Note: the PDK is modified. The flow below ran on ASAP7 with modified .lib files, in which the cells' delays, pin capacitances and power were randomly rescaled. The results are therefore not those of the original ASAP7. The other PDK files (.lef, .gds, wire RC) are unchanged.

$ cat src/rtl/jpeg_bitpack_if.sv
// jpeg_bitpack_if: entropy-code input and 16-bit beat output handshakes of the bit packer
interface jpeg_bitpack_if;
    logic        in_valid;
    logic        in_ready;
    logic [26:0] in_bits;
    logic [4:0]  in_len;
    logic        in_flush;
    logic        out_ena;
    logic        out_rdy;
    logic [15:0] out_bits;
    logic [1:0]  out_valid;
    logic        done_flush;
    modport master (
        output in_valid, in_bits, in_len, in_flush, out_rdy,
        input  in_ready, out_ena, out_bits, out_valid, done_flush
    );
    modport slave (
        input  in_valid, in_bits, in_len, in_flush, out_rdy,
        output in_ready, out_ena, out_bits, out_valid, done_flush
    );
endinterface

$ cat src/rtl/jpeg_bitpack.sv
// jpeg_bitpack: packs variable-length codes MSB-first into stuffed 16-bit beats with 1-padded flush
module jpeg_bitpack (
    input logic           clk,
    input logic           rst,
    jpeg_bitpack_if.slave bp
);
    typedef enum logic [1:0] {RUN, PAD, FINAL} state_t;
    state_t      state_q, state_d;
    logic [39:0] acc_q, acc_d, acc_s;
    logic [5:0]  cnt_q, cnt_d, cnt_s;
    logic        stuff_q, stuff_d;
    logic        flush_q, flush_d;
    logic [15:0] word_q, word_d, word_x;
    logic [1:0]  wcnt_q, wcnt_d, wcnt_x;
    logic        xfer, accept, fin, slot_free;
    logic        take_stuff, take_byte, take_pad, mv;
    logic [7:0]  byte_v;
    logic [26:0] code;
    logic [6:0]  sh;

    assign bp.in_ready   = state_q == RUN && !flush_q && cnt_q <= 6'd13;
    assign bp.out_ena    = wcnt_q == 2'd2 || state_q == FINAL;
    assign bp.out_valid  = wcnt_q == 2'd2 ? 2'b11 : (state_q == FINAL && wcnt_q == 2'd1) ? 2'b10 : 2'b00;
    assign bp.out_bits   = word_q;
    assign bp.done_flush = state_q == FINAL;

    // Byte stage, code append, word register fill and RUN/PAD/FINAL sequencing
    always_comb begin
        xfer       = bp.out_ena && bp.out_rdy;
        accept     = bp.in_valid && bp.in_ready;
        fin        = state_q == FINAL && xfer;
        slot_free  = wcnt_q != 2'd2 || xfer;
        take_stuff = stuff_q;
        take_byte  = !stuff_q && cnt_q >= 6'd8;
        take_pad   = state_q == PAD && !stuff_q && cnt_q != 6'd0 && cnt_q < 6'd8;
        mv         = slot_free && state_q != FINAL && (take_stuff || take_byte || take_pad);
        byte_v     = take_stuff ? 8'h00 : take_byte ? acc_q[39:32] : acc_q[39:32] | (8'hFF >> cnt_q[2:0]);
        acc_s      = mv && !take_stuff ? acc_q << 8 : acc_q;
        cnt_s      = mv && take_byte ? cnt_q - 6'd8 : mv && take_pad ? 6'd0 : cnt_q;
        stuff_d    = mv ? !take_stuff && byte_v == 8'hFF : stuff_q;
        code       = bp.in_bits & ~(27'h7FF_FFFF << bp.in_len);
        sh         = 7'd40 - {1'b0, cnt_s} - {2'b0, bp.in_len};
        acc_d      = fin ? 40'h0 : accept ? acc_s | ({13'b0, code} << sh) : acc_s;
        cnt_d      = fin ? 6'd0 : accept ? cnt_s + {1'b0, bp.in_len} : cnt_s;
        flush_d    = !fin && (flush_q || (accept && bp.in_flush));
        wcnt_x     = xfer ? 2'd0 : wcnt_q;
        word_x     = xfer ? 16'h0 : word_q;
        word_d     = !mv ? word_x : wcnt_x == 2'd0 ? {byte_v, 8'h00} : {word_x[15:8], byte_v};
        wcnt_d     = wcnt_x + {1'b0, mv};
        state_d    = state_q == RUN && flush_q && cnt_q < 6'd8 && !stuff_q ? PAD :
                     state_q == PAD && cnt_s == 6'd0 && !stuff_d ? FINAL :
                     fin ? RUN : state_q;
    end

    // State registers; reset drops all buffered bits and any held beat
    always_ff @(posedge clk) begin
        if (rst) begin
            state_q <= RUN;
            acc_q   <= '0;
            cnt_q   <= '0;
            stuff_q <= 1'b0;
            flush_q <= 1'b0;
            word_q  <= '0;
            wcnt_q  <= '0;
        end else begin
            state_q <= state_d;
            acc_q   <= acc_d;
            cnt_q   <= cnt_d;
            stuff_q <= stuff_d;
            flush_q <= flush_d;
            word_q  <= word_d;
            wcnt_q  <= wcnt_d;
        end
    end
endmodule
$ cat src/flat_wrapper.sv
// flat-port wrapper written by rule: the top's interface ports become plain ports
module jpeg_bitpack_flat 
  (clk, rst, bp_in_valid, bp_in_bits, bp_in_len, bp_in_flush, bp_out_rdy, bp_in_ready, bp_out_ena, bp_out_bits, bp_out_valid, bp_done_flush);
  jpeg_bitpack_if bp_i ();
  input logic clk;
  input logic rst;
  input wire logic [$bits(bp_i.in_valid)-1:0] bp_in_valid;
  input wire logic [$bits(bp_i.in_bits)-1:0] bp_in_bits;
  input wire logic [$bits(bp_i.in_len)-1:0] bp_in_len;
  input wire logic [$bits(bp_i.in_flush)-1:0] bp_in_flush;
  input wire logic [$bits(bp_i.out_rdy)-1:0] bp_out_rdy;
  output wire logic [$bits(bp_i.in_ready)-1:0] bp_in_ready;
  output wire logic [$bits(bp_i.out_ena)-1:0] bp_out_ena;
  output wire logic [$bits(bp_i.out_bits)-1:0] bp_out_bits;
  output wire logic [$bits(bp_i.out_valid)-1:0] bp_out_valid;
  output wire logic [$bits(bp_i.done_flush)-1:0] bp_done_flush;
  assign bp_i.in_valid = bp_in_valid;
  assign bp_i.in_bits = bp_in_bits;
  assign bp_i.in_len = bp_in_len;
  assign bp_i.in_flush = bp_in_flush;
  assign bp_i.out_rdy = bp_out_rdy;
  assign bp_in_ready = bp_i.in_ready;
  assign bp_out_ena = bp_i.out_ena;
  assign bp_out_bits = bp_i.out_bits;
  assign bp_out_valid = bp_i.out_valid;
  assign bp_done_flush = bp_i.done_flush;
  jpeg_bitpack u_core (.clk(clk), .rst(rst), .bp(bp_i));
endmodule
$ cat config.mk
export PLATFORM = asap7
export DESIGN_NAME = jpeg_bitpack_flat
export DESIGN_NICKNAME = d
export VERILOG_FILES = /design/src/rtl/jpeg_bitpack_if.sv /design/src/rtl/jpeg_bitpack.sv /design/src/flat_wrapper.sv
export SDC_FILE = /design/constraint.sdc
export NUM_CORES = 1
export LEC_CHECK = 0
export ABC_AREA = 0
export BUFFER_PORTS_ARGS = -buffer_cell BUFx4_ASAP7_75t_R
export CORE_MARGIN = 1
export CORE_UTILIZATION = 49
export CORNER = WC
export CTS_CLUSTER_DIAMETER = 25
export DETAILED_ROUTE_END_ITERATION = 10
export HOLD_SLACK_MARGIN = 8.0
export PLACE_DENSITY = 0.69
export SYNTH_ARGS = -nofsm -noshare
export SYNTH_HDL_FRONTEND = slang
export SYNTH_SLANG_ARGS = --single-unit
export WC_NLDM_LIB_FILES = /design/modified/asap7sc7p5t_AO_RVT_SS_nldm_211120.lib /design/modified/asap7sc7p5t_INVBUF_RVT_SS_nldm_220122.lib /design/modified/asap7sc7p5t_OA_RVT_SS_nldm_211120.lib /design/modified/asap7sc7p5t_SIMPLE_RVT_SS_nldm_211120.lib /design/modified/asap7sc7p5t_SEQ_RVT_SS_nldm_220123.lib
$ cat constraint.sdc
# times in ps, capacitances in fF
create_clock -name clk -period 1420 [get_ports clk]
set_input_delay 0 -clock clk [delete_from_list [all_inputs] [get_ports clk]]
set_output_delay 0 -clock clk [all_outputs]
set_load 1 [all_outputs]
$ cat asap7_excerpts/config.mk
# From asap7/config.mk (excerpt)
# The design's config.mk overrides what is set with ?=.
export DONT_USE_CELLS          = *x1p*_ASAP7* *xp*_ASAP7*
export DONT_USE_CELLS          += SDF* ICG*
export IO_PLACER_H             ?= M4
export IO_PLACER_V             ?= M5
export PLACE_DENSITY ?= 0.60
export MIN_ROUTING_LAYER       ?= M2
export MIN_CLK_ROUTING_LAYER   ?= M4
export MAX_ROUTING_LAYER       ?= M7
$ cat asap7_excerpts/tech.lef
# From asap7/lef/asap7_tech_1x_201209.lef (excerpt)
LAYER M1
  TYPE ROUTING ;
  DIRECTION VERTICAL ;
  PITCH 0.036 ;
  WIDTH 0.018 ;
END M1
LAYER M2
  TYPE ROUTING ;
  DIRECTION HORIZONTAL ;
  WIDTH 0.018 ;
  PITCH 0.045 0.036 ;
END M2
LAYER M3
  TYPE ROUTING ;
  DIRECTION VERTICAL ;
  PITCH 0.036 ;
  WIDTH 0.018 ;
END M3
LAYER M4
  TYPE ROUTING ;
  DIRECTION HORIZONTAL ;
  PITCH 0.048 ;
  WIDTH 0.024 ;
END M4
LAYER M5
  TYPE ROUTING ;
  DIRECTION VERTICAL ;
  PITCH 0.048 ;
  WIDTH 0.024 ;
END M5
LAYER M6
  TYPE ROUTING ;
  DIRECTION HORIZONTAL ;
  PITCH 0.064 ;
  WIDTH 0.032 ;
END M6
LAYER M7
  TYPE ROUTING ;
  DIRECTION VERTICAL ;
  PITCH 0.064 ;
  WIDTH 0.032 ;
  TYPE ROUTING ;
  DIRECTION VERTICAL ;
END M7
# From asap7/lef/asap7sc7p5t_28_R_1x_220121a.lef (excerpt)
SITE asap7sc7p5t
  CLASS CORE ;
  SIZE 0.054 BY 0.270 ;
END asap7sc7p5t
$ cat asap7_excerpts/setRC.tcl
# From asap7/setRC.tcl (excerpt)
# Resistance in kohm and capacitance in fF, per um of wire. Final timing uses extracted values instead.
set_layer_rc -layer M2 -resistance 4.62311E-02 -capacitance 1.84542E-01
set_layer_rc -layer M3 -resistance 3.63251E-02 -capacitance 1.53955E-01
set_layer_rc -layer M4 -resistance 2.03083E-02 -capacitance 1.89434E-01
set_layer_rc -layer M5 -resistance 1.93005E-02 -capacitance 1.71593E-01
set_layer_rc -layer M6 -resistance 1.18619E-02 -capacitance 1.76146E-01
set_layer_rc -layer M7 -resistance 1.25311E-02 -capacitance 1.47030E-01
set_wire_rc -signal -resistance 3.23151E-02 -capacitance 1.73323E-01
set_wire_rc -clock -resistance 5.13971E-02 -capacitance 1.44549E-01
$ cat asap7_excerpts/modified/cells.lib
/* Modified .lib (not the original ASAP7 values) */
/* Excerpt of the modified library that the flow read. Cells: for some kinds of gate, the type with
   the most total area after synthesis of the first run. It also covers part of the worst setup path
   after synthesis of the first run. Delay tables are given for some arcs of that path, cut to the
   rows and columns near its slews and loads. Of an arc's conditions, only those that set its delay
   on the path are kept. Further tables are examples, with their first few index points only. All
   files have the units and conditions of the first. Other cells, attributes and tables are omitted.
   */
/* /design/modified/asap7sc7p5t_AO_RVT_SS_nldm_211120.lib (modified) */
library (asap7sc7p5t_AO_RVT_SS_nldm_211120) {
  delay_model : table_lookup;
  capacitive_load_unit (1,ff);
  leakage_power_unit : "1pW";
  time_unit : "1ps";
  voltage_unit : "1V";
  nom_voltage : 0.63;
  lu_table_template (delay_template_7x7_x1) {
    variable_1 : input_net_transition;
    variable_2 : total_output_net_capacitance;
  }
  power_lut_template (power_template_7x7_x1) {
    variable_1 : input_transition_time;
    variable_2 : total_output_net_capacitance;
  }
  cell (AO21x1_ASAP7_75t_R) {
    area : 0.08748;
    leakage_power () {
      value : 2600.78;
    }
    pin (Y) {
      direction : output;
      function : "(A1 * A2) + (B)";
      max_capacitance : 46.08;
      internal_power () {
        related_pin : "B";
        when : "(!A1 * !A2)";
        rise_power (power_template_7x7_x1) {
          index_1 ("5, 10");
          index_2 ("0.72, 1.44, 2.88");
          values ( \
            "0.0809161, 0.0835705, 0.0855991", \
            "0.0785722, 0.0813293, 0.0835496" \
          );
        }
      }
    }
    pin (A1) {
      direction : input;
      capacitance : 0.514506;
    }
    pin (A2) {
      direction : input;
      capacitance : 0.528252;
    }
    pin (B) {
      direction : input;
      capacitance : 0.529141;
    }
  }
  cell (AO32x1_ASAP7_75t_R) {
    area : 0.11664;
    pin (Y) {
      direction : output;
      function : "(A1 * A2 * A3) + (B1 * B2)";
      max_capacitance : 46.08;
      timing () {
        related_pin : "B2";
        timing_sense : positive_unate;
        timing_type : combinational;
        when : "(A1 * A2 * !A3 * B1)";
        cell_rise (delay_template_7x7_x1) {
          index_1 ("10, 20");
          index_2 ("0.72, 1.44");
          values ( \
            "34.7142, 40.9477", \
            "37.2496, 43.4904" \
          );
        }
      }
    }
    pin (A1) {
      direction : input;
      capacitance : 0.466978;
    }
    pin (A2) {
      direction : input;
      capacitance : 0.382854;
    }
    pin (A3) {
      direction : input;
      capacitance : 0.431154;
    }
    pin (B1) {
      direction : input;
      capacitance : 0.415392;
    }
    pin (B2) {
      direction : input;
      capacitance : 0.373094;
    }
  }
}
/* /design/modified/asap7sc7p5t_INVBUF_RVT_SS_nldm_220122.lib (modified) */
library (asap7sc7p5t_INVBUF_RVT_SS_nldm_211120) {
  lu_table_template (delay_template_7x7_x1) {
    variable_1 : input_net_transition;
    variable_2 : total_output_net_capacitance;
  }
  power_lut_template (power_template_7x7_x1) {
    variable_1 : input_transition_time;
    variable_2 : total_output_net_capacitance;
  }
  cell (BUFx2_ASAP7_75t_R) {
    area : 0.0729;
    leakage_power () {
      value : 2244.22;
    }
    pin (Y) {
      direction : output;
      function : "A";
      max_capacitance : 92.16;
      timing () {
        related_pin : "A";
        timing_sense : positive_unate;
        timing_type : combinational;
        cell_rise (delay_template_7x7_x1) {
          index_1 ("20, 40, 80");
          index_2 ("1.44, 2.88, 5.76, 11.52, 23.04");
          values ( \
            "23.9176, 28.1363, 35.8719, 50.824, 80.4248", \
            "29.3616, 33.5967, 41.3395, 56.2245, 85.8328", \
            "37.5148, 41.8692, 49.7134, 64.7034, 94.2144" \
          );
        }
      }
      internal_power () {
        related_pin : "A";
        rise_power (power_template_7x7_x1) {
          index_1 ("5, 10, 20");
          index_2 ("1.44, 2.88");
          values ( \
            "0.194446, 0.203303", \
            "0.191758, 0.200318", \
            "0.185844, 0.193097" \
          );
        }
      }
    }
    pin (A) {
      direction : input;
      capacitance : 0.64832;
    }
  }
  cell (INVx1_ASAP7_75t_R) {
    area : 0.04374;
    leakage_power () {
      value : 975.878;
    }
    pin (Y) {
      direction : output;
      function : "!A";
      max_capacitance : 46.08;
      timing () {
        related_pin : "A";
        timing_sense : negative_unate;
        timing_type : combinational;
        cell_rise (delay_template_7x7_x1) {
          index_1 ("5, 10");
          index_2 ("0.72, 1.44, 2.88");
          values ( \
            "6.95522, 10.2363, 16.7151", \
            "8.19385, 11.4976, 17.9838" \
          );
        }
      }
    }
    pin (A) {
      direction : input;
      capacitance : 0.561403;
    }
  }
}
/* /design/modified/asap7sc7p5t_OA_RVT_SS_nldm_211120.lib (modified) */
library (asap7sc7p5t_OA_RVT_SS_nldm_211120) {
  lu_table_template (delay_template_7x7_x1) {
    variable_1 : input_net_transition;
    variable_2 : total_output_net_capacitance;
  }
  cell (OA21x2_ASAP7_75t_R) {
    area : 0.10206;
    leakage_power () {
      value : 3818.39;
    }
    pin (Y) {
      direction : output;
      function : "(A1 * B) + (A2 * B)";
      max_capacitance : 92.16;
    }
    pin (A1) {
      direction : input;
      capacitance : 0.666907;
    }
    pin (A2) {
      direction : input;
      capacitance : 0.705801;
    }
    pin (B) {
      direction : input;
      capacitance : 0.69109;
    }
  }
  cell (OA31x2_ASAP7_75t_R) {
    area : 0.2187;
    pin (Y) {
      direction : output;
      function : "(A1 * B1) + (A2 * B1) + (A3 * B1)";
      max_capacitance : 92.16;
      timing () {
        related_pin : "B1";
        timing_sense : positive_unate;
        timing_type : combinational;
        when : "(A1 * !A2 * !A3)";
        cell_rise (delay_template_7x7_x1) {
          index_1 ("5, 10, 20, 40");
          index_2 ("2.88, 5.76, 11.52");
          values ( \
            "31.0621, 38.2409, 51.2352", \
            "32.0444, 39.214, 52.2163", \
            "33.8369, 41.0075, 54.0022", \
            "37.3573, 44.5385, 57.5216" \
          );
        }
      }
    }
    pin (A1) {
      direction : input;
      capacitance : 1.0675;
    }
    pin (A2) {
      direction : input;
      capacitance : 1.07303;
    }
    pin (A3) {
      direction : input;
      capacitance : 1.30532;
    }
    pin (B1) {
      direction : input;
      capacitance : 0.606005;
    }
  }
}
/* /design/modified/asap7sc7p5t_SIMPLE_RVT_SS_nldm_211120.lib (modified) */
library (asap7sc7p5t_SIMPLE_RVT_SS_nldm_211120) {
  lu_table_template (delay_template_7x7_x1) {
    variable_1 : input_net_transition;
    variable_2 : total_output_net_capacitance;
  }
  cell (AND2x2_ASAP7_75t_R) {
    area : 0.08748;
    leakage_power () {
      value : 5013.78;
    }
    pin (Y) {
      direction : output;
      function : "(A * B)";
      max_capacitance : 92.16;
    }
    pin (A) {
      direction : input;
      capacitance : 0.425121;
    }
    pin (B) {
      direction : input;
      capacitance : 0.465869;
    }
  }
  cell (AND4x1_ASAP7_75t_R) {
    area : 0.10206;
    pin (Y) {
      direction : output;
      function : "(A * B * C * D)";
      max_capacitance : 46.08;
      timing () {
        related_pin : "A";
        timing_sense : positive_unate;
        timing_type : combinational;
        cell_rise (delay_template_7x7_x1) {
          index_1 ("20, 40, 80, 160");
          index_2 ("0.72, 1.44");
          values ( \
            "34.4802, 39.7427", \
            "39.1838, 44.3864", \
            "47.065, 52.4424", \
            "58.5559, 64.0296" \
          );
        }
      }
    }
    pin (A) {
      direction : input;
      capacitance : 0.525408;
    }
    pin (B) {
      direction : input;
      capacitance : 0.485394;
    }
    pin (C) {
      direction : input;
      capacitance : 0.481944;
    }
    pin (D) {
      direction : input;
      capacitance : 0.500157;
    }
  }
  cell (FAx1_ASAP7_75t_R) {
    area : 0.20412;
    leakage_power () {
      value : 4828.44;
    }
    pin (CON) {
      direction : output;
      function : "(!A * !B) + (!A * !CI) + (!B * !CI)";
      max_capacitance : 46.08;
    }
    pin (SN) {
      direction : output;
      function : "(A * B * !CI) + (A * !B * CI) + (!A * B * CI) + (!A * !B * !CI)";
      max_capacitance : 46.08;
      timing () {
        related_pin : "CI";
        timing_sense : positive_unate;
        timing_type : combinational;
        when : "(A * !B)";
        cell_rise (delay_template_7x7_x1) {
          index_1 ("20, 40");
          index_2 ("0.72, 1.44, 2.88");
          values ( \
            "46.6169, 63.6763, 97.489", \
            "52.0401, 69.2501, 103.455" \
          );
        }
      }
    }
    pin (A) {
      direction : input;
      capacitance : 2.1354;
    }
    pin (B) {
      direction : input;
      capacitance : 2.33651;
    }
    pin (CI) {
      direction : input;
      capacitance : 1.77305;
    }
  }
  cell (NAND2x1_ASAP7_75t_R) {
    area : 0.08748;
    leakage_power () {
      value : 1774.63;
    }
    pin (Y) {
      direction : output;
      function : "(!A) + (!B)";
      max_capacitance : 46.08;
      timing () {
        related_pin : "B";
        timing_sense : negative_unate;
        timing_type : combinational;
        cell_rise (delay_template_7x7_x1) {
          index_1 ("10, 20, 40, 80");
          index_2 ("0.72, 1.44, 2.88");
          values ( \
            "9.49355, 12.861, 19.2868", \
            "11.9326, 15.1774, 21.6695", \
            "15.7117, 19.9836, 26.6713", \
            "20.9257, 26.7323, 35.7853" \
          );
        }
      }
    }
    pin (A) {
      direction : input;
      capacitance : 1.03589;
    }
    pin (B) {
      direction : input;
      capacitance : 1.03538;
    }
  }
  cell (NOR2x1_ASAP7_75t_R) {
    area : 0.08748;
    leakage_power () {
      value : 1555.41;
    }
    pin (Y) {
      direction : output;
      function : "(!A * !B)";
      max_capacitance : 46.08;
      timing () {
        related_pin : "A";
        timing_sense : negative_unate;
        timing_type : combinational;
        cell_rise (delay_template_7x7_x1) {
          index_1 ("5, 10");
          index_2 ("0.72, 1.44");
          values ( \
            "9.2035, 12.2726", \
            "10.2807, 13.3725" \
          );
        }
      }
    }
    pin (A) {
      direction : input;
      capacitance : 0.987215;
    }
    pin (B) {
      direction : input;
      capacitance : 1.00344;
    }
  }
  cell (OR3x1_ASAP7_75t_R) {
    area : 0.08748;
    leakage_power () {
      value : 2583.74;
    }
    pin (Y) {
      direction : output;
      function : "(A) + (B) + (C)";
      max_capacitance : 46.08;
      timing () {
        related_pin : "A";
        timing_sense : positive_unate;
        timing_type : combinational;
        cell_rise (delay_template_7x7_x1) {
          index_1 ("5, 10, 20");
          index_2 ("0.72, 1.44");
          values ( \
            "18.4808, 23.1626", \
            "20.1562, 24.861", \
            "23.4973, 28.1772" \
          );
        }
      }
    }
    pin (A) {
      direction : input;
      capacitance : 0.730408;
    }
    pin (B) {
      direction : input;
      capacitance : 0.679501;
    }
    pin (C) {
      direction : input;
      capacitance : 0.680194;
    }
  }
  cell (XNOR2x2_ASAP7_75t_R) {
    area : 0.16038;
    leakage_power () {
      value : 5182.34;
    }
    pin (Y) {
      direction : output;
      function : "(A * B) + (!A * !B)";
      max_capacitance : 92.16;
      timing () {
        related_pin : "A";
        timing_sense : positive_unate;
        timing_type : combinational;
        when : "B";
        cell_rise (delay_template_7x7_x1) {
          index_1 ("5, 10");
          index_2 ("1.44, 2.88");
          values ( \
            "28.3588, 33.5924", \
            "29.5357, 34.7712" \
          );
        }
      }
    }
    pin (A) {
      direction : input;
      capacitance : 1.10067;
    }
    pin (B) {
      direction : input;
      capacitance : 1.04773;
    }
  }
}
/* /design/modified/asap7sc7p5t_SEQ_RVT_SS_nldm_220123.lib (modified) */
library (asap7sc7p5t_SEQ_RVT_SS_nldm_220123) {
  lu_table_template (delay_template_7x7) {
    variable_1 : input_net_transition;
    variable_2 : total_output_net_capacitance;
  }
  power_lut_template (passive_power_template_7x1) {
    variable_1 : input_transition_time;
  }
  cell (DFFHQNx1_ASAP7_75t_R) {
    area : 0.2916;
    leakage_power () {
      value : 4124.19;
    }
    pin (QN) {
      direction : output;
      function : "IQN";
      max_capacitance : 46.08;
      timing () {
        related_pin : "CLK";
        timing_sense : non_unate;
        timing_type : rising_edge;
        cell_rise (delay_template_7x7) {
          index_1 ("5, 10, 20");
          index_2 ("2.88, 5.76");
          values ( \
            "74.7993, 92.5327", \
            "76.3178, 94.0481", \
            "79.4011, 97.1384" \
          );
        }
      }
    }
    pin (CLK) {
      direction : input;
      capacitance : 0.428772;
      internal_power () {
        when : "(!D * !QN)";
        fall_power (passive_power_template_7x1) {
          index_1 ("5, 10, 20");
          values ( \
            "0.491919, 0.489627, 0.485161" \
          );
        }
      }
    }
    pin (D) {
      direction : input;
      capacitance : 0.503737;
    }
    ff (IQN,IQNN) {
      clocked_on : "CLK";
      next_state : "!D";
    }
  }
}
(results with the modified .lib)
# == Word level (Yosys, flattened, before mapping) ==
# Cells that the tools add are included.
# totals
reg_bits,68
out_inout_bits,21
input_bits,37
word_cells,89
# classes
magnitude_cmp,3
addsub,5
n_reduce_logical,41
muxes,17
shifts,3
n_eq_ne,7
bitwise,4
# op_table
operator,count
2-to-1 mux 40 bit,2
2-to-1 mux 16 bit,3
bitwise OR 40 bit,1
left shift 27 x 7 -> 40 bit,1
AND 27 bit,1
NOT 27 bit,1
left shift 27 x 5 -> 27 bit (first input constant),1
logical AND 1 bit,23
2-to-1 mux 6 bit,3
2-to-1 mux 8 bit,2
2-to-1 mux 2 bit,5
== test 8 bit (second input constant),1
bitwise OR 8 bit,1
>> shifter 8 x 3 -> 8 bit (first input constant),1
subtractor 6 x 6 -> 7 bit (first input constant),1
subtractor 7 x 5 -> 7 bit,1
adder 6 x 5 -> 6 bit,1
>= comparator 6 x 4 -> 1 bit (second input constant),1
less-or-equal comparator 6 x 4 -> 1 bit (second input constant),1
zero test 6 bit,1
< comparator 6 x 4 -> 1 bit (second input constant),1
nonzero test 6 bit,1
subtractor 6 x 4 -> 6 bit (second input constant),1
logical OR 1 bit,5
10 further kinds,20

# == Longest topological paths before layout ==
# Gate-level depths: netlist of the first run.
# depth
word_depth,14
ltp_mapped,18
ltp_nobuf,15

# == Worst setup path after synthesis of the first run ==
# OpenSTA, ideal clock, no wires.
# synth_timing
kind,register to register
startpoint,register u_core.cnt_q[5]
endpoint,register u_core.acc_q[20]
arrival_ps,730.1
stages_incl_launch_ff,18
path_slack_ps,667.3
setup_ps,22.7
cell_sequence,DFFHQNx1 -> AND4x1 -> BUFx6f -> OA31x2 -> AOI21x1 -> AND2x2 -> AO21x1 -> AO32x1 -> NAND2x1 -> FAx1 -> BUFx2 -> BUFx2 -> BUFx2 -> AOI211x1 -> AO21x1 -> OAI21x1 -> AO32x1 -> BUFx2
# synth_via
elab_chain_cells,13
elab_cells_between_ends,24
cone_classes,add/sub (3); order compare (3); shift (1); mux (4); bitwise (1); reduce/logical (12)
# synth_lines
item,line_no,rtl
from (decl),jpeg_bitpack.sv:10,"logic [5:0] cnt_q, cnt_d, cnt_s;"
from (signal assigned),jpeg_bitpack.sv:68,cnt_q <= cnt_d;
>= comparator 6 x 4 -> 1 bit / nonzero test 6 bit (equally long branches),"jpeg_bitpack.sv:34, jpeg_bitpack.sv:35",
logical AND 1 bit (on tied branches),"jpeg_bitpack.sv:34, jpeg_bitpack.sv:35",
logical OR 1 bit / logical AND 1 bit (equally long branches),"jpeg_bitpack.sv:36, jpeg_bitpack.sv:35",
logical OR 1 bit,jpeg_bitpack.sv:36,mv = slot_free && state_q != FINAL && (take_stuff || take_byte || take_pad);
logical AND 1 bit,jpeg_bitpack.sv:36,
logical AND 1 bit,jpeg_bitpack.sv:39,cnt_s = mv && take_byte ? cnt_q - 6'd8 : mv && take_pad ? 6'd0 : cnt_q;
2-to-1 mux 6 bit (2 in series),jpeg_bitpack.sv:39,
subtractor 6 x 6 -> 7 bit,jpeg_bitpack.sv:42,"sh = 7'd40 - {1'b0, cnt_s} - {2'b0, bp.in_len};"
subtractor 7 x 5 -> 7 bit,jpeg_bitpack.sv:42,
left shift 27 x 7 -> 40 bit,jpeg_bitpack.sv:43,"acc_d = fin ? 40'h0 : accept ? acc_s | ({13'b0, code} << sh) : acc_s;"
bitwise OR 40 bit,jpeg_bitpack.sv:43,
2-to-1 mux 40 bit (*),jpeg_bitpack.sv:43,
to (signal assigned),jpeg_bitpack.sv:59,acc_q <= '0;
to (signal assigned),jpeg_bitpack.sv:67,acc_q <= acc_d;
to (decl),jpeg_bitpack.sv:9,"logic [39:0] acc_q, acc_d, acc_s;"
# Mark *: on every way between the ends. The rest lies on a longest branch, timed or not.
# A chain may end at the register's enable or synchronous reset.

# == Worst setup path after layout of the first run ==
# layout_timing
startpoint,register u_core.stuff_q
endpoint,register u_core.acc_q[37]
# layout_via
elab_chain_cells,14
elab_cells_between_ends,19
cone_classes,add/sub (2); shift (1); mux (4); bitwise (1); reduce/logical (11)
# layout_lines
item,line_no,rtl
from (decl),jpeg_bitpack.sv:11,"logic stuff_q, stuff_d;"
from (signal assigned),jpeg_bitpack.sv:69,stuff_q <= stuff_d;
zero test 1 bit,"jpeg_bitpack.sv:34, jpeg_bitpack.sv:35, jpeg_bitpack.sv:38",
logical AND 1 bit (3 in series),jpeg_bitpack.sv:35,take_pad = state_q == PAD && !stuff_q && cnt_q != 6'd0 && cnt_q < 6'd8;
logical OR 1 bit,jpeg_bitpack.sv:36,
logical AND 1 bit,jpeg_bitpack.sv:36,
logical AND 1 bit,jpeg_bitpack.sv:39,
2-to-1 mux 6 bit (2 in series),jpeg_bitpack.sv:39,
subtractor 6 x 6 -> 7 bit,jpeg_bitpack.sv:42,
subtractor 7 x 5 -> 7 bit,jpeg_bitpack.sv:42,
left shift 27 x 7 -> 40 bit,jpeg_bitpack.sv:43,
bitwise OR 40 bit,jpeg_bitpack.sv:43,
2-to-1 mux 40 bit (*),jpeg_bitpack.sv:43,
# Marks and branches as above.

# == Use of the excerpt's cells after synthesis of the first run ==
# synth_cells_by_type
lib_cell,count,total_area_um2
DFFHQNx1,68,19.829
AO21x1,80,6.998
BUFx2,91,6.634
AND2x2,67,5.861
NAND2x1,62,5.424
OA21x2,44,4.491
OR3x1,46,4.024
AND4x1,38,3.878
AO32x1,29,3.383
NOR2x1,32,2.799
INVx1,58,2.537
FAx1,4,0.816
XNOR2x2,5,0.802
OA31x2,1,0.219
types not in the excerpt (26),294,37.135
all cells,919,104.830

# == Slew, load and delay along the worst setup path after synthesis of the first run ==
# OpenSTA, ideal clock, no wires.
# synth_path_start
kind,register to register
launch_clock_arrival_ps,0.0
# synth_arcs
lib_cell,pins,edges,in_slew_ps,fanout,output_load_fF,cell_delay_ps,t_out_ps
DFFHQNx1,CLK to QN,rise to rise,0.0,8,5.42,88.9,88.9
AND4x1,A to Y,rise to rise,77.8,1,1.43,51.9,140.9
BUFx6f,A to Y,rise to rise,27.8,8,5.94,26.1,167.0
OA31x2,B1 to Y,rise to rise,16.5,4,2.89,33.2,200.2
AOI21x1,A2 to Y,rise to fall,21.3,5,5.15,35.4,235.6
AND2x2,B to Y,fall to fall,56.9,2,2.66,40.2,275.8
AO21x1,B to Y,fall to fall,18.1,1,0.42,33.1,309.0
AO32x1,B1 to Y,fall to fall,13.1,1,1.04,47.7,356.6
NAND2x1,B to Y,fall to rise,22.2,1,1.77,17.2,373.8
FAx1,CI to SN,rise to rise,26.7,2,1.21,60.1,433.9
BUFx2,A to Y,rise to rise,66.1,10,5.82,46.9,480.8
BUFx2,A to Y,rise to rise,38.1,10,7.57,45.5,526.3
BUFx2,A to Y,rise to rise,47.3,10,8.25,49.3,575.6
AOI211x1,A1 to Y,rise to fall,51.2,2,1.59,40.6,616.2
AO21x1,B to Y,fall to fall,51.7,1,1.13,45.2,661.4
OAI21x1,A2 to Y,fall to rise,20.4,1,0.37,11.2,672.7
AO32x1,B2 to Y,rise to rise,17.3,1,0.65,35.9,708.6
BUFx2,A to Y,rise to rise,21.1,1,0.50,21.5,730.1
# synth_path_end
arrival_ps,730.1
t_required_ps,1397.3
path_slack_ps,667.3

(results with the modified .lib)
==> results of run 1 <==
## layer usage
metal / share of wire (%) / vias up / GRT usage, %
M1: - / 3321 / -
M2: 39 / 4834 / 27.25
M3: 48 / 656 / 21.17
M4: 12 / 43 / 2.265
M5: 1.4 / 0 / 1.835
M6: 0 / 0 / 0
M7: 0 / - / 0
## where the power goes
part	switching [mW]	total, mW	internal (mW)
clock	0.0197	0.0355	0.0158
sequential	0.0146	0.0894	0.0746
combinational	0.269	0.492	0.221
## state kept, by name (all words and copies together), names as in the netlist
register and flops:
u_core.wcnt_q 2, u_core.cnt_q 6, u_core.state_q 2, u_core.acc_q 40, u_core.flush_q 1, u_core.stuff_q 1, u_core.bp.out_bits 16
## kinds of logic (layout without fill, tap and decap cells)
kind of cell / Yosys count / in the layout / synth area share, %
AOI/OAI and AO/OA: 318 / 318 / 36.56
and+or+nand+nor: 354 / 354 / 31.78
adders and majority gates: 7 / 7 / 1.154
DFF: 68 / 68 / 18.92
buffers and inverters: 161 / 148 / 9.889
xor gates and xnor gates: 11 / 11 / 1.697
## layout make-up
type / count / area (sq um) / share of cell area [%]
well taps: 106 / 3.091 / 2.836
flip-flops and latches: 68 / 19.83 / 18.19
multi-input cells: 690 / 74.64 / 68.48
inverters: 59 / 2.595 / 2.381
clock inverters: 7 / 0.9331 / 0.8562
repair buffers: 73 / 6.984 / 6.408
clock buffers: 9 / 0.9185 / 0.8428
## cells in the final DEF, fill, tap and decap left out, types with 4 or more instances in the layout
| master | instances |
|---|---|
| AO21x1 | 80 |
| DFFHQNx1 | 68 |
| AND2x2 | 67 |
| BUFx4 | 66 |
| NAND2x1 | 62 |
| INVx1 | 58 |
| AND3x1 | 48 |
| OR3x1 | 46 |
| OA21x2 | 44 |
| AND4x1 | 38 |
| OA211x2 | 34 |
| OAI21x1 | 33 |
| NOR2x1 | 32 |
| AO32x1 | 29 |
| AOI21x1 | 24 |
| OR4x1 | 23 |
| AOI211x1 | 21 |
| BUFx2 | 16 |
| OAI22x1 | 14 |
| OR2x2 | 13 |
| NAND3x1 | 13 |
| AO211x2 | 12 |
| AO221x1 | 12 |
| OR5x1 | 7 |
| XNOR2x2 | 5 |
| XOR2x2 | 5 |
| AOI221x1 | 4 |
| OA33x2 | 4 |
| FAx1 | 4 |
## repair_timing
item	in CTS	in global routing
resized for setup	0	0
hold buffers	9	0
endpoints found under the hold margin	24	0
## worst max path at each step
stage	startpoint	to	slack, ps	cells after the start
global route	u_core.stuff_q	u_core.acc_q[24]	417	15
global placement	u_core.stuff_q	u_core.acc_q[24]	472	15
CTS	u_core.stuff_q	u_core.acc_q[37]	459	15
floorplan	u_core.cnt_q[5]	u_core.acc_q[20]	667	17
detailed placement	u_core.stuff_q	u_core.acc_q[37]	468	15
finish	u_core.stuff_q	u_core.acc_q[37]	448	15
## critical path, cell delays in order (launching register included)
cell      delay, ps
DFFHQNx1        143
AND4x1           98
OA31x2           64
AOI21x1          48
AND2x2           46
AO21x1           34
AO32x1           50
NAND2x1          19
FAx1             83
INVx1            58
BUFx2            96
AOI211x1         56
OR3x1            52
OA21x2           20
AO221x1          47
OA211x2          36
==> out/results.tsv, run 1 <==
stage	metric	value	unit
outcome	outcome	finished, final reports clean	
floorplanning	io_pins	58	
cells_and_area	finalInstanceArea	109.0	sq um
synth	synthArstFlopShare	0	%
job	cap_violations	0	
synth	syn_area	104.8	sq um
cts	cts_tree	built	
place	post-place-ws	468.3	ps
synth	yosysWarnings	1	
place	place_hpwl	1893	um
synth	yosysTopAreaCellShare	18.92	%
timing	period_needed	972.4	ps
detailed_routing	drt-initial-drc-count	291	
floorplanning	core	208.6	sq um
global_routing	grt_usage	10.84	%
synth	synth_top_area_cell	DFFHQNx1	
setup_path	critPathMaxFanout	26	
timing	fin_ws	447.6	ps
detailed_routing	drc	0	
detailed_routing	wl_m4	298	um
cells_and_area	nNetsFinal	942	
timing	whs	11.61	ps
detailed_routing	dr_wl_m3	1234	um
detailed_routing	wl_per_cell	2.538	um
power_and_ir_drop	vdd_drop_max	1.967	mV
detailed_routing	first_pass_iters	4	
global_routing	grt_max_degree	47	
timing	grt_setup_unrepaired	false	
cells_and_area	diodes	0	
detailed_routing	ant_nets	0	
floorplanning	die_h	16.63	um
setup_path	ff2ff_path_depth	15	
setup_path	start_kind	register	
floorplanning	dieWidth	16.63	um
timing	hold_violations	0	
place	io_buffers	57	
timing	worstMarginPinSlew	258.0	ps
setup_path	ff2ff_setup_slack	448	ps
timing	slew_headroom	19.38	%
global_routing	grt_pass1_vias	7409	
setup_path	crit_arrival	1044	ps
cells_and_area	syn_to_final_growth	3.965	%
cts	htreeDepth	3	
power_and_ir_drop	leakage	1991	nW
power_and_ir_drop	powerDensity	5658	mW/mm^2
detailed_routing	viasPerCell	8.749	
synth	yosysSeqAreaShare	18.92	%
min_path	hold_path_end	u_core.state_q[1]	
synth	syn_inst	919	
setup_path	crit_type	register to register	
floorplanning	rows	53	
detailed_routing	num_vias	8854	
timing	report.final.slew_viol_count	0	
cts	clk_path_buf_depth	2	
cells_and_area	n_fill_cell	1117	
power_and_ir_drop	power	0.6167	mW
place	post-place-cells	987	
cells_and_area	fin_util	52.24	%
global_routing	grt_first_pass_wirelength	3937	um
synth	yosysUniqueCellTypes	40	
setup_path	r2r_start	u_core.stuff_q	
min_path	whs_path_depth	4	
timing	clock.fmax	1.028	GHz
cts	numClockSinks	68	
cells_and_area	instances_no_fill	1012	
synth	ys_ff_latch	68	
floorplanning	fp.dieArea	276.4	sq um
floorplanning	start_util	50.24	%
detailed_routing	m2_length	1000	um
cts	clk_latency	79	ps
synth	synthTopCellsByArea	DFFHQNx1 19%, AO21x1 6.7%, BUFx2 6.3%	
setup_path	worstSetupEndpointType	register	
timing	fin_crit_sh	68.48	%
cts	cts_setup_buffers	0	
setup_path	worstPathRequired	1492	ps
synth	syn_nets	960	
global_routing	overflow	0	
cts	cts_buffers	9	
place	post_dp_cell_area	106.5	sq um
timing	finClkSkew	6.995	ps
timing	setup_viol	0	
place	place_congestion	0.5826	
min_path	hold_path.class	input port to register	
detailed_routing	routed_wl	2568	um
cts	path_clk_slew	33	ps
cells_and_area	drive_gt1_share	31.13	%
cts	root_buffer	BUFx4	
synth	syn-mean-instance-area	0.1141	sq um
synth	synthTopCellsByCount	91 x BUFx2, 80 x AO21x1, 68 x DFFHQNx1	
synth	synth-main-ff-cell	DFFHQNx1	
min_path	min-delay-start	bp_out_rdy	
setup_path	r2r-end	u_core.acc_q[37]	
timing	fin_tns_setup	0	ps
synth	yosysMostFrequentCell	BUFx2	
Note: power is estimated with default switching activity, not from simulation.
==> inputs of run 2 (changes only) <==
--- a/config.mk
+++ b/config.mk
@@ -5,7 +5,7 @@
 export SDC_FILE = /design/constraint.sdc
 export NUM_CORES = 1
 export LEC_CHECK = 0
-export ABC_AREA = 0
+export ABC_AREA = 1
 export BUFFER_PORTS_ARGS = -buffer_cell BUFx4_ASAP7_75t_R
 export CORE_MARGIN = 1
 export CORE_UTILIZATION = 49
==> constraint.sdc (replaced) <==
# times in ps, capacitances in fF
create_clock -name clk -period 986 [get_ports clk]
set_input_delay 0 -clock clk [delete_from_list [all_inputs] [get_ports clk]]
set_output_delay 0 -clock clk [all_outputs]
set_load 1 [all_outputs]
(results with the modified .lib)
==> out/results.tsv, run 2 <==
stage	metric	value	unit	change
synth	syn-mean-instance-area	0.1083	sq um	was 0.1141 sq um
detailed_routing	ant_nets	0		unchanged
timing	fin_crit_sh	74.46	%	was 68.48%
cts	path_clk_slew	33	ps	about the same
synth	synth_top_area_cell	DFFHQNx1		unchanged
place	io_buffers	57		unchanged
cells_and_area	drive_gt1_share	19.67	%	was 31.13%
synth	synth-main-ff-cell	DFFHQNx1		unchanged
cts	root_buffer	BUFx4		unchanged
timing	report.final.slew_viol_count	0		unchanged
synth	synthArstFlopShare	0	%	unchanged
setup_path	r2r-end	u_core.acc_q[12]		was u_core.acc_q[37]
power_and_ir_drop	power	0.9064	mW	was 0.6167 mW
setup_path	crit_chain	INVx4, NOR2x2, NAND2x2, NOR2x2, OAI21x1, INVx4, OAI21x1, FAx1, BUFx2, AND3x1, NOR3x1, NOR2x1, AND3x1, OAI21x1, INVx2		was AND4x1, OA31x2, AOI21x1, AND2x2, AO21x1, AO32x1, NAND2x1, FAx1, INVx1, BUFx2, AOI211x1, OR3x1, OA21x2, AO221x1, OA211x2
floorplanning	rows	56		was 53
cts	cts_tree	built		unchanged
power_and_ir_drop	p_int	0.3920	mW	was 0.3114 mW
detailed_routing	num_vias	8092		was 8854
floorplanning	start_util	49.45	%	was 50.24%
setup_path	slowest_stage	BUFx2		was DFFHQNx1
cells_and_area	nNetsFinal	1124		was 942
setup_path	worstPathRequired	1045	ps	was 1492 ps
synth	synthTopCellsByArea	DFFHQNx1 17%, NAND2x1 14%, OAI21x1 13%		was DFFHQNx1 19%, AO21x1 6.7%, BUFx2 6.3%
detailed_routing	routed_wl	2176	um	was 2568 um
timing	setup_viol	0		unchanged
setup_path	crit_arrival	794	ps	was 1044 ps
min_path	hold_path.class	input port to register		unchanged
cells_and_area	regMostFlops	u_core.acc_q		unchanged
cts	hold_buffers	11		was 9
cells_and_area	syn_to_final_growth	6.953	%	was 3.965%
synth	yosysTopAreaCellShare	17.48	%	was 18.92%
setup_path	worstSetupEndpoint	u_core.acc_q[12]		was u_core.acc_q[37]
place	place_hpwl	1774	um	was 1893 um
global_routing	overflow	0		unchanged
detailed_routing	viasPerCell	6.743		was 8.749
global_routing	grt_usage	9.046	%	was 10.84%
synth	yosysUniqueCellTypes	35		was 40
setup_path	crit_type	register to register		unchanged
power_and_ir_drop	vdd_drop_max	3.263	mV	was 1.967 mV
synth	syn_area	113.4	sq um	was 104.8 sq um
setup_path	crit_buf_inv	4		was 2
detailed_routing	drc	0		unchanged
power_and_ir_drop	comb_power_share	81.1	%	was 79.7%
synth	syn_inst	1048		was 919
timing	hold_violations	0		unchanged
setup_path	ff2ff_setup_slack	252	ps	was 448 ps
detailed_routing	m2_length	948	um	was 1000 um
setup_path	r2r_start	u_core.cnt_q[3]		was u_core.stuff_q
floorplanning	dieWidth	17.22	um	was 16.63 um
cts	htreeDepth	3		unchanged
setup_path	critPathMaxFanout	29		was 26
setup_path	worstSetupPathDepth	15		unchanged
power_and_ir_drop	powerDensity	7470	mW/mm^2	was 5658 mW/mm^2
place	place_congestion	0.5778		was 0.5826
cts	clk_path_buf_depth	2		unchanged
job	cap_violations	0		unchanged
timing	whs	15.09	ps	was 11.61 ps
detailed_routing	wl_per_cell	1.813	um	was 2.538 um
power_and_ir_drop	switchingPower	0.5126	mW	was 0.3033 mW
cts	cts.repair.resized	0		unchanged
cells_and_area	final_common_cell	NAND2x1		was AO21x1
power_and_ir_drop	pwr-share-seq	13.3	%	was 14.5%
detailed_routing	wl_m4	145	um	was 298 um
synth	syn_nets	1089		was 960
synth	yosysMostFrequentCell	NAND2x1		was BUFx2
synth	yosysSeqAreaShare	17.48	%	was 18.92%
setup_path	ff2ff_path_depth	15		unchanged
min_path	whs_path_depth	6		was 4
floorplanning	io_pins	58		unchanged
setup_path	path_delay_family	simple AND/OR/NAND/NOR gates		was compound AO/OA/AOI/OAI gates
power_and_ir_drop	leakage	1856	nW	was 1991 nW
timing	fin_tns_setup	0	ps	unchanged
global_routing	grt_pass1_vias	7499		was 7409
global_routing	grt_first_pass_wirelength	3545	um	was 3937 um
power_and_ir_drop	sw_frac_of_total	56.55	%	was 49.18%
floorplanning	core	229.4	sq um	was 208.6 sq um
outcome	outcome	finished, final reports clean		unchanged
cells_and_area	n_fill_cell	1236		was 1117
global_routing	grt_max_degree	41		was 47
synth	ys_ff_latch	68		unchanged
setup_path	worstSetupEndpointType	register		unchanged
detailed_routing	dr_wl_m3	1049	um	was 1234 um
cts	numClockSinks	68		unchanged
synth	synthTopCellsByCount	179 x NAND2x1, 150 x NOR2x1, 140 x INVx1		was 91 x BUFx2, 80 x AO21x1, 68 x DFFHQNx1
setup_path	startpoint	u_core.cnt_q[3]		was u_core.stuff_q
timing	period_needed	734.2	ps	was 972.4 ps
timing	slew_headroom	19.85	%	was 19.38%
setup_path	cpMostUsedCell	OAI21x1		
cts	cts_buffers	9		unchanged
cts	cts_setup_buffers	0		unchanged
detailed_routing	drt-initial-drc-count	175		was 291
power_and_ir_drop	clkPwrFrac	5.6	%	was 5.8%
timing	finClkSkew	8.263	ps	was 6.995 ps
cells_and_area	largest_reg_flops	40		unchanged
timing	worstMarginPinSlew	256.5	ps	was 258.0 ps
cts	clk_latency	79	ps	about the same
cells_and_area	mostFrequentLayoutCells	179 x NAND2x1, 150 x NOR2x1, 139 x INVx1		was 80 x AO21x1, 68 x DFFHQNx1, 67 x AND2x2
timing	clock.fmax	1.362	GHz	was 1.028 GHz
synth	yosysWarnings	1		unchanged
timing	grt_setup_unrepaired	false		unchanged
floorplanning	die_h	17.22	um	was 16.63 um
setup_path	worst_path_largest_cell_delay	127	ps	was 143 ps
setup_path	start_kind	register		unchanged
cells_and_area	diodes	0		unchanged
detailed_routing	first_pass_iters	4		unchanged
floorplanning	fp.dieArea	296.4	sq um	was 276.4 sq um
[run 2: cell count changes after synthesis, sizes merged, moves of 31 or more]
cell   previous run  this run
AO21             80        49
BUF             102        52
OR3              46        10
OAI21            33       129
AND3             48        16
INV              59       149
NOR2             32       157
AND4             38         0
NOR3              3        73
NAND2            62       185
[run 2: layout make-up]
| type | count | area [sq um] | share of cell area, % |
|---|---|---|---|
| Sequential cell | 68 | 19.83 | 16.34 |
| Clock inverter | 7 | 0.9477 | 0.7811 |
| Inverter | 149 | 6.765 | 5.576 |
| Tap cell | 112 | 3.266 | 2.692 |
| Multi-Input combinational cell | 779 | 82.38 | 67.89 |
| Clock buffer | 9 | 0.9185 | 0.7570 |
| Timing Repair Buffer | 76 | 7.232 | 5.960 |
[run 2: power by group through the flow]
stage | Sequential, mW | Clock, mW | Combinational, mW
finish | 0.121 | 0.0504 | 0.735
global route | 0.122 | 0.0535 | 0.770
CTS | 0.121 | 0.0513 | 0.736
detailed placement | 0.124 | 0 | 0.734
global placement | 0.124 | 0 | 0.732
floorplan | 0.121 | 0 | 0.696
[run 2: kinds of logic (layout without fill, tap and decap cells)]
logic type               count (synthesis)  after routing  share of synthesized area (%)
AND/OR/NAND/NOR                        511            511                          46.34
adder cells (fa/ha/maj)                  4              4                         0.7197
XOR/XNOR                                 1              1                         0.1414
buffers and inverters                  201            241                          9.909
AO/OA/AOI/OAI                          263            263                          25.41
flip-flops                              68             68                          17.48
[run 2: how the worst min path moves through the flow]
stage | startpoint | slack [ps] | end
floorplan | rst | -6 | u_core.state_q[0]
global placement | rst | 30 | u_core.state_q[0]
detailed placement | rst | 30 | u_core.state_q[0]
CTS | bp_in_flush | 12 | u_core.flush_q
global route | bp_in_flush | 14 | u_core.flush_q
finish | bp_in_flush | 15 | u_core.flush_q
[run 2: routing by layer]
layer	vias up	share of wire, %	GRT usage (%)
M7	-	0	0
M6	0	0	0
M5	0	1.5	1.677
M4	36	6.7	2.065
M3	295	48	17.82
M2	4333	44	22.33
M1	3428	-	-
[run 2: worst min-delay path, stage by stage]
cell and delay, ps:
BUFx2 19, BUFx4 29, BUFx2 22, AO21x1 30, NAND2x1 9, INVx1 6
[run 2: stage by stage]
stage               worst slack, ps  instances  cell area (sq um)  utilization (%)
CTS                           257.2       1200              121.3            52.89
detailed placement            263.5       1173              118.7            51.72
finish                        251.8       1200              121.3            52.89
global placement              269.7       1173              118.7            51.72
floorplan                     358.6       1048              113.4                -
global route                  225.7       1200              121.3            52.89
==> inputs of run 3 (changes only) <==
--- a/config.mk
+++ b/config.mk
@@ -5,7 +5,7 @@
 export SDC_FILE = /design/constraint.sdc
 export NUM_CORES = 1
 export LEC_CHECK = 0
-export ABC_AREA = 1
+export ABC_AREA = 0
 export BUFFER_PORTS_ARGS = -buffer_cell BUFx4_ASAP7_75t_R
 export CORE_MARGIN = 1
 export CORE_UTILIZATION = 49
@@ -13,7 +13,7 @@
 export CTS_CLUSTER_DIAMETER = 25
 export DETAILED_ROUTE_END_ITERATION = 10
 export HOLD_SLACK_MARGIN = 8.0
-export PLACE_DENSITY = 0.69
+export PLACE_DENSITY = 0.71
 export SYNTH_ARGS = -nofsm -noshare
 export SYNTH_HDL_FRONTEND = slang
 export SYNTH_SLANG_ARGS = --single-unit
==> constraint.sdc (replaced) <==
# times in ps, capacitances in fF
create_clock -name clk -period 640 [get_ports clk]
set_input_delay 0 -clock clk [delete_from_list [all_inputs] [get_ports clk]]
set_output_delay 0 -clock clk [all_outputs]
set_load 1 [all_outputs]
(results with the modified .lib)
==> out/results.tsv, run 3 (synthesis results as in run 1) <==
stage	metric	value	unit	change
cts	clk_latency	77	ps	was 79 ps
cells_and_area	largest_reg_flops	40		unchanged
setup_path	critPathMaxFanout	13		was 29
detailed_routing	viasPerCell	8.345		was 6.743
timing	setup_viol	9		was 0
place	place_congestion	0.6019		was 0.5778
cells_and_area	mostFrequentLayoutCells	77 x AO21x1, 68 x DFFHQNx1, 67 x BUFx4		was 179 x NAND2x1, 150 x NOR2x1, 139 x INVx1
cts	root_buffer	BUFx4		unchanged
cells_and_area	final_common_cell	AO21x1		was NAND2x1
detailed_routing	num_vias	9088		was 8092
floorplanning	start_util	50.24	%	was 49.45%
global_routing	grt_pass1_vias	7696		was 7499
place	post_dp_cell_area	112.2	sq um	was 118.7 sq um
setup_path	crit_type	register to register		unchanged
cells_and_area	finalInstanceArea	116.8	sq um	was 121.3 sq um
cells_and_area	n_fill_cell	1138		was 1236
outcome	outcome	complete, but fails checks		was finished, final reports clean
detailed_routing	routed_wl	2626	um	was 2176 um
timing	worstMarginPinSlew	185.2	ps	was 256.5 ps
timing	grt_setup_unrepaired	true		was false
cts	numClockSinks	68		unchanged
timing	clock.fmax	1.536	GHz	was 1.362 GHz
setup_path	worstPathRequired	697	ps	was 1045 ps
detailed_routing	wl_per_cell	2.411	um	was 1.813 um
cts	cts_buffers	9		unchanged
outcome	violations	negative setup slack		
detailed_routing	drt-initial-drc-count	287		was 175
floorplanning	io_pins	58		unchanged
floorplanning	fp.dieArea	276.4	sq um	was 296.4 sq um
place	post-place-cells	1047		was 1173
cts	path_clk_slew	28	ps	was 33 ps
timing	report.final.slew_viol_count	0		unchanged
cts	cts_tree	built		unchanged
cells_and_area	instances_no_fill	1089		was 1200
global_routing	grt_first_pass_wirelength	4065	um	was 3545 um
cells_and_area	syn_to_final_growth	11.38	%	was 6.953%
timing	fin_crit_sh	101.7	%	was 74.46%
floorplanning	die_h	16.63	um	was 17.22 um
timing	whs	10.79	ps	was 15.09 ps
global_routing	grt_max_degree	43		was 41
detailed_routing	first_pass_iters	4		unchanged
detailed_routing	ant_nets	0		unchanged
place	place_hpwl	2015	um	was 1774 um
timing	slew_headroom	42.11	%	was 19.85%
cells_and_area	regMostFlops	u_core.acc_q		unchanged
setup_path	worstSetupEndpointType	register		unchanged
floorplanning	rows	53		was 56
cts	clk_path_buf_depth	2		unchanged
floorplanning	dieWidth	16.63	um	was 17.22 um
timing	hold_violations	0		unchanged
setup_path	crit_arrival	708	ps	was 794 ps
setup_path	start_kind	register		unchanged
floorplanning	core	208.6	sq um	was 229.4 sq um
global_routing	overflow	0		unchanged
cells_and_area	diodes	0		unchanged
cells_and_area	drive_gt1_share	37.23	%	was 19.67%
cells_and_area	nNetsFinal	1019		was 1124
min_path	hold_path.class	input port to register		unchanged
detailed_routing	drc	0		unchanged
job	cap_violations	0		unchanged
cts	htreeDepth	3		unchanged
global_routing	grt_usage	11.22	%	was 9.046%
timing	finClkSkew	5.797	ps	was 8.263 ps
timing	period_needed	650.9	ps	was 734.2 ps
place	io_buffers	57		unchanged
place	post-place-ws	-9.075	ps	was 263.5 ps
timing	fin_ws	-10.85	ps	was 251.8 ps
[run 3: layout make-up]
type / instances / area, sq um / area share (%)
Clock buffer: 12 / 1.239 / 1.061
Clock inverter: 4 / 0.3499 / 0.2997
Inverter: 59 / 2.639 / 2.260
Multi-Input combinational cell: 691 / 75.41 / 64.59
Sequential cell: 68 / 19.83 / 16.98
Tap cell: 106 / 3.091 / 2.647
Timing Repair Buffer: 149 / 14.20 / 12.16
[run 3: worst paths after layout]
path / start / end / slack (ps) / depth (start not counted)
max: u_core.cnt_q[5] / u_core.acc_q[24] / -11 / 16
min: bp_in_len[3] / u_core.cnt_q[3] / 11 / 4
max reg2reg: u_core.cnt_q[5] / u_core.acc_q[24] / -11 / 16
min reg2reg: u_core.bp.out_bits[1] / u_core.bp.out_bits[1] / 75 / 2
[run 3: worst max-delay path, cell delays in order, from the launching register on]
cell and delay (ps):
DFFHQNx1 70, AND4x1 46, OA31x2 32, AOI21x1 17, AND2x2 29, AO21x1 32, AO32x1 49, NAND2x1 21
FAx1 59, BUFx3 39, INVx4 14, BUFx3 38, AND4x1 33, OR4x1 68, OAI21x1 11, AO21x1 31
AO32x1 38
[run 3: metal layers]
layer | routed length (um) | GRT usage [%] | up-vias | part of all wire (%)
M6 | 0 | 0 | 0 | 0
M1 | - | - | 3475 | -
M7 | 0 | 0 | - | 0
M2 | 1023 | 29.00 | 4940 | 39
M3 | 1250 | 21.16 | 629 | 48
M5 | 54 | 2.374 | 0 | 2.1
M4 | 298 | 2.012 | 44 | 11
[run 3: what timing repair did]
| item | 4_1_cts | 5_1_grt |
|---|---|---|
| gates cloned | 1 | 2 |
| setup endpoints to repair | 19 | 40 |
| hold buffers | 8 | 0 |
| hold endpoints to repair | 24 | 0 |
| gates resized for setup | 4 | 18 |
| pin swaps | 9 | 43 |
| setup buffers | 8 | 9 |
[run 3: metrics by stage]
step           util, %  setup TNS (ps)
2_1_floorplan        -           -2750
3_3_place_gp     53.79          -1.812
3_5_place_dp     53.79          -36.11
4_1_cts          55.35          -2.603
5_1_grt          55.96          -476.1
6_report         55.96          -44.37
Power of run 3 is left out: the tool's default activity adds up to more than one toggle a clock period on the data nets, which glitch-free logic cannot reach.
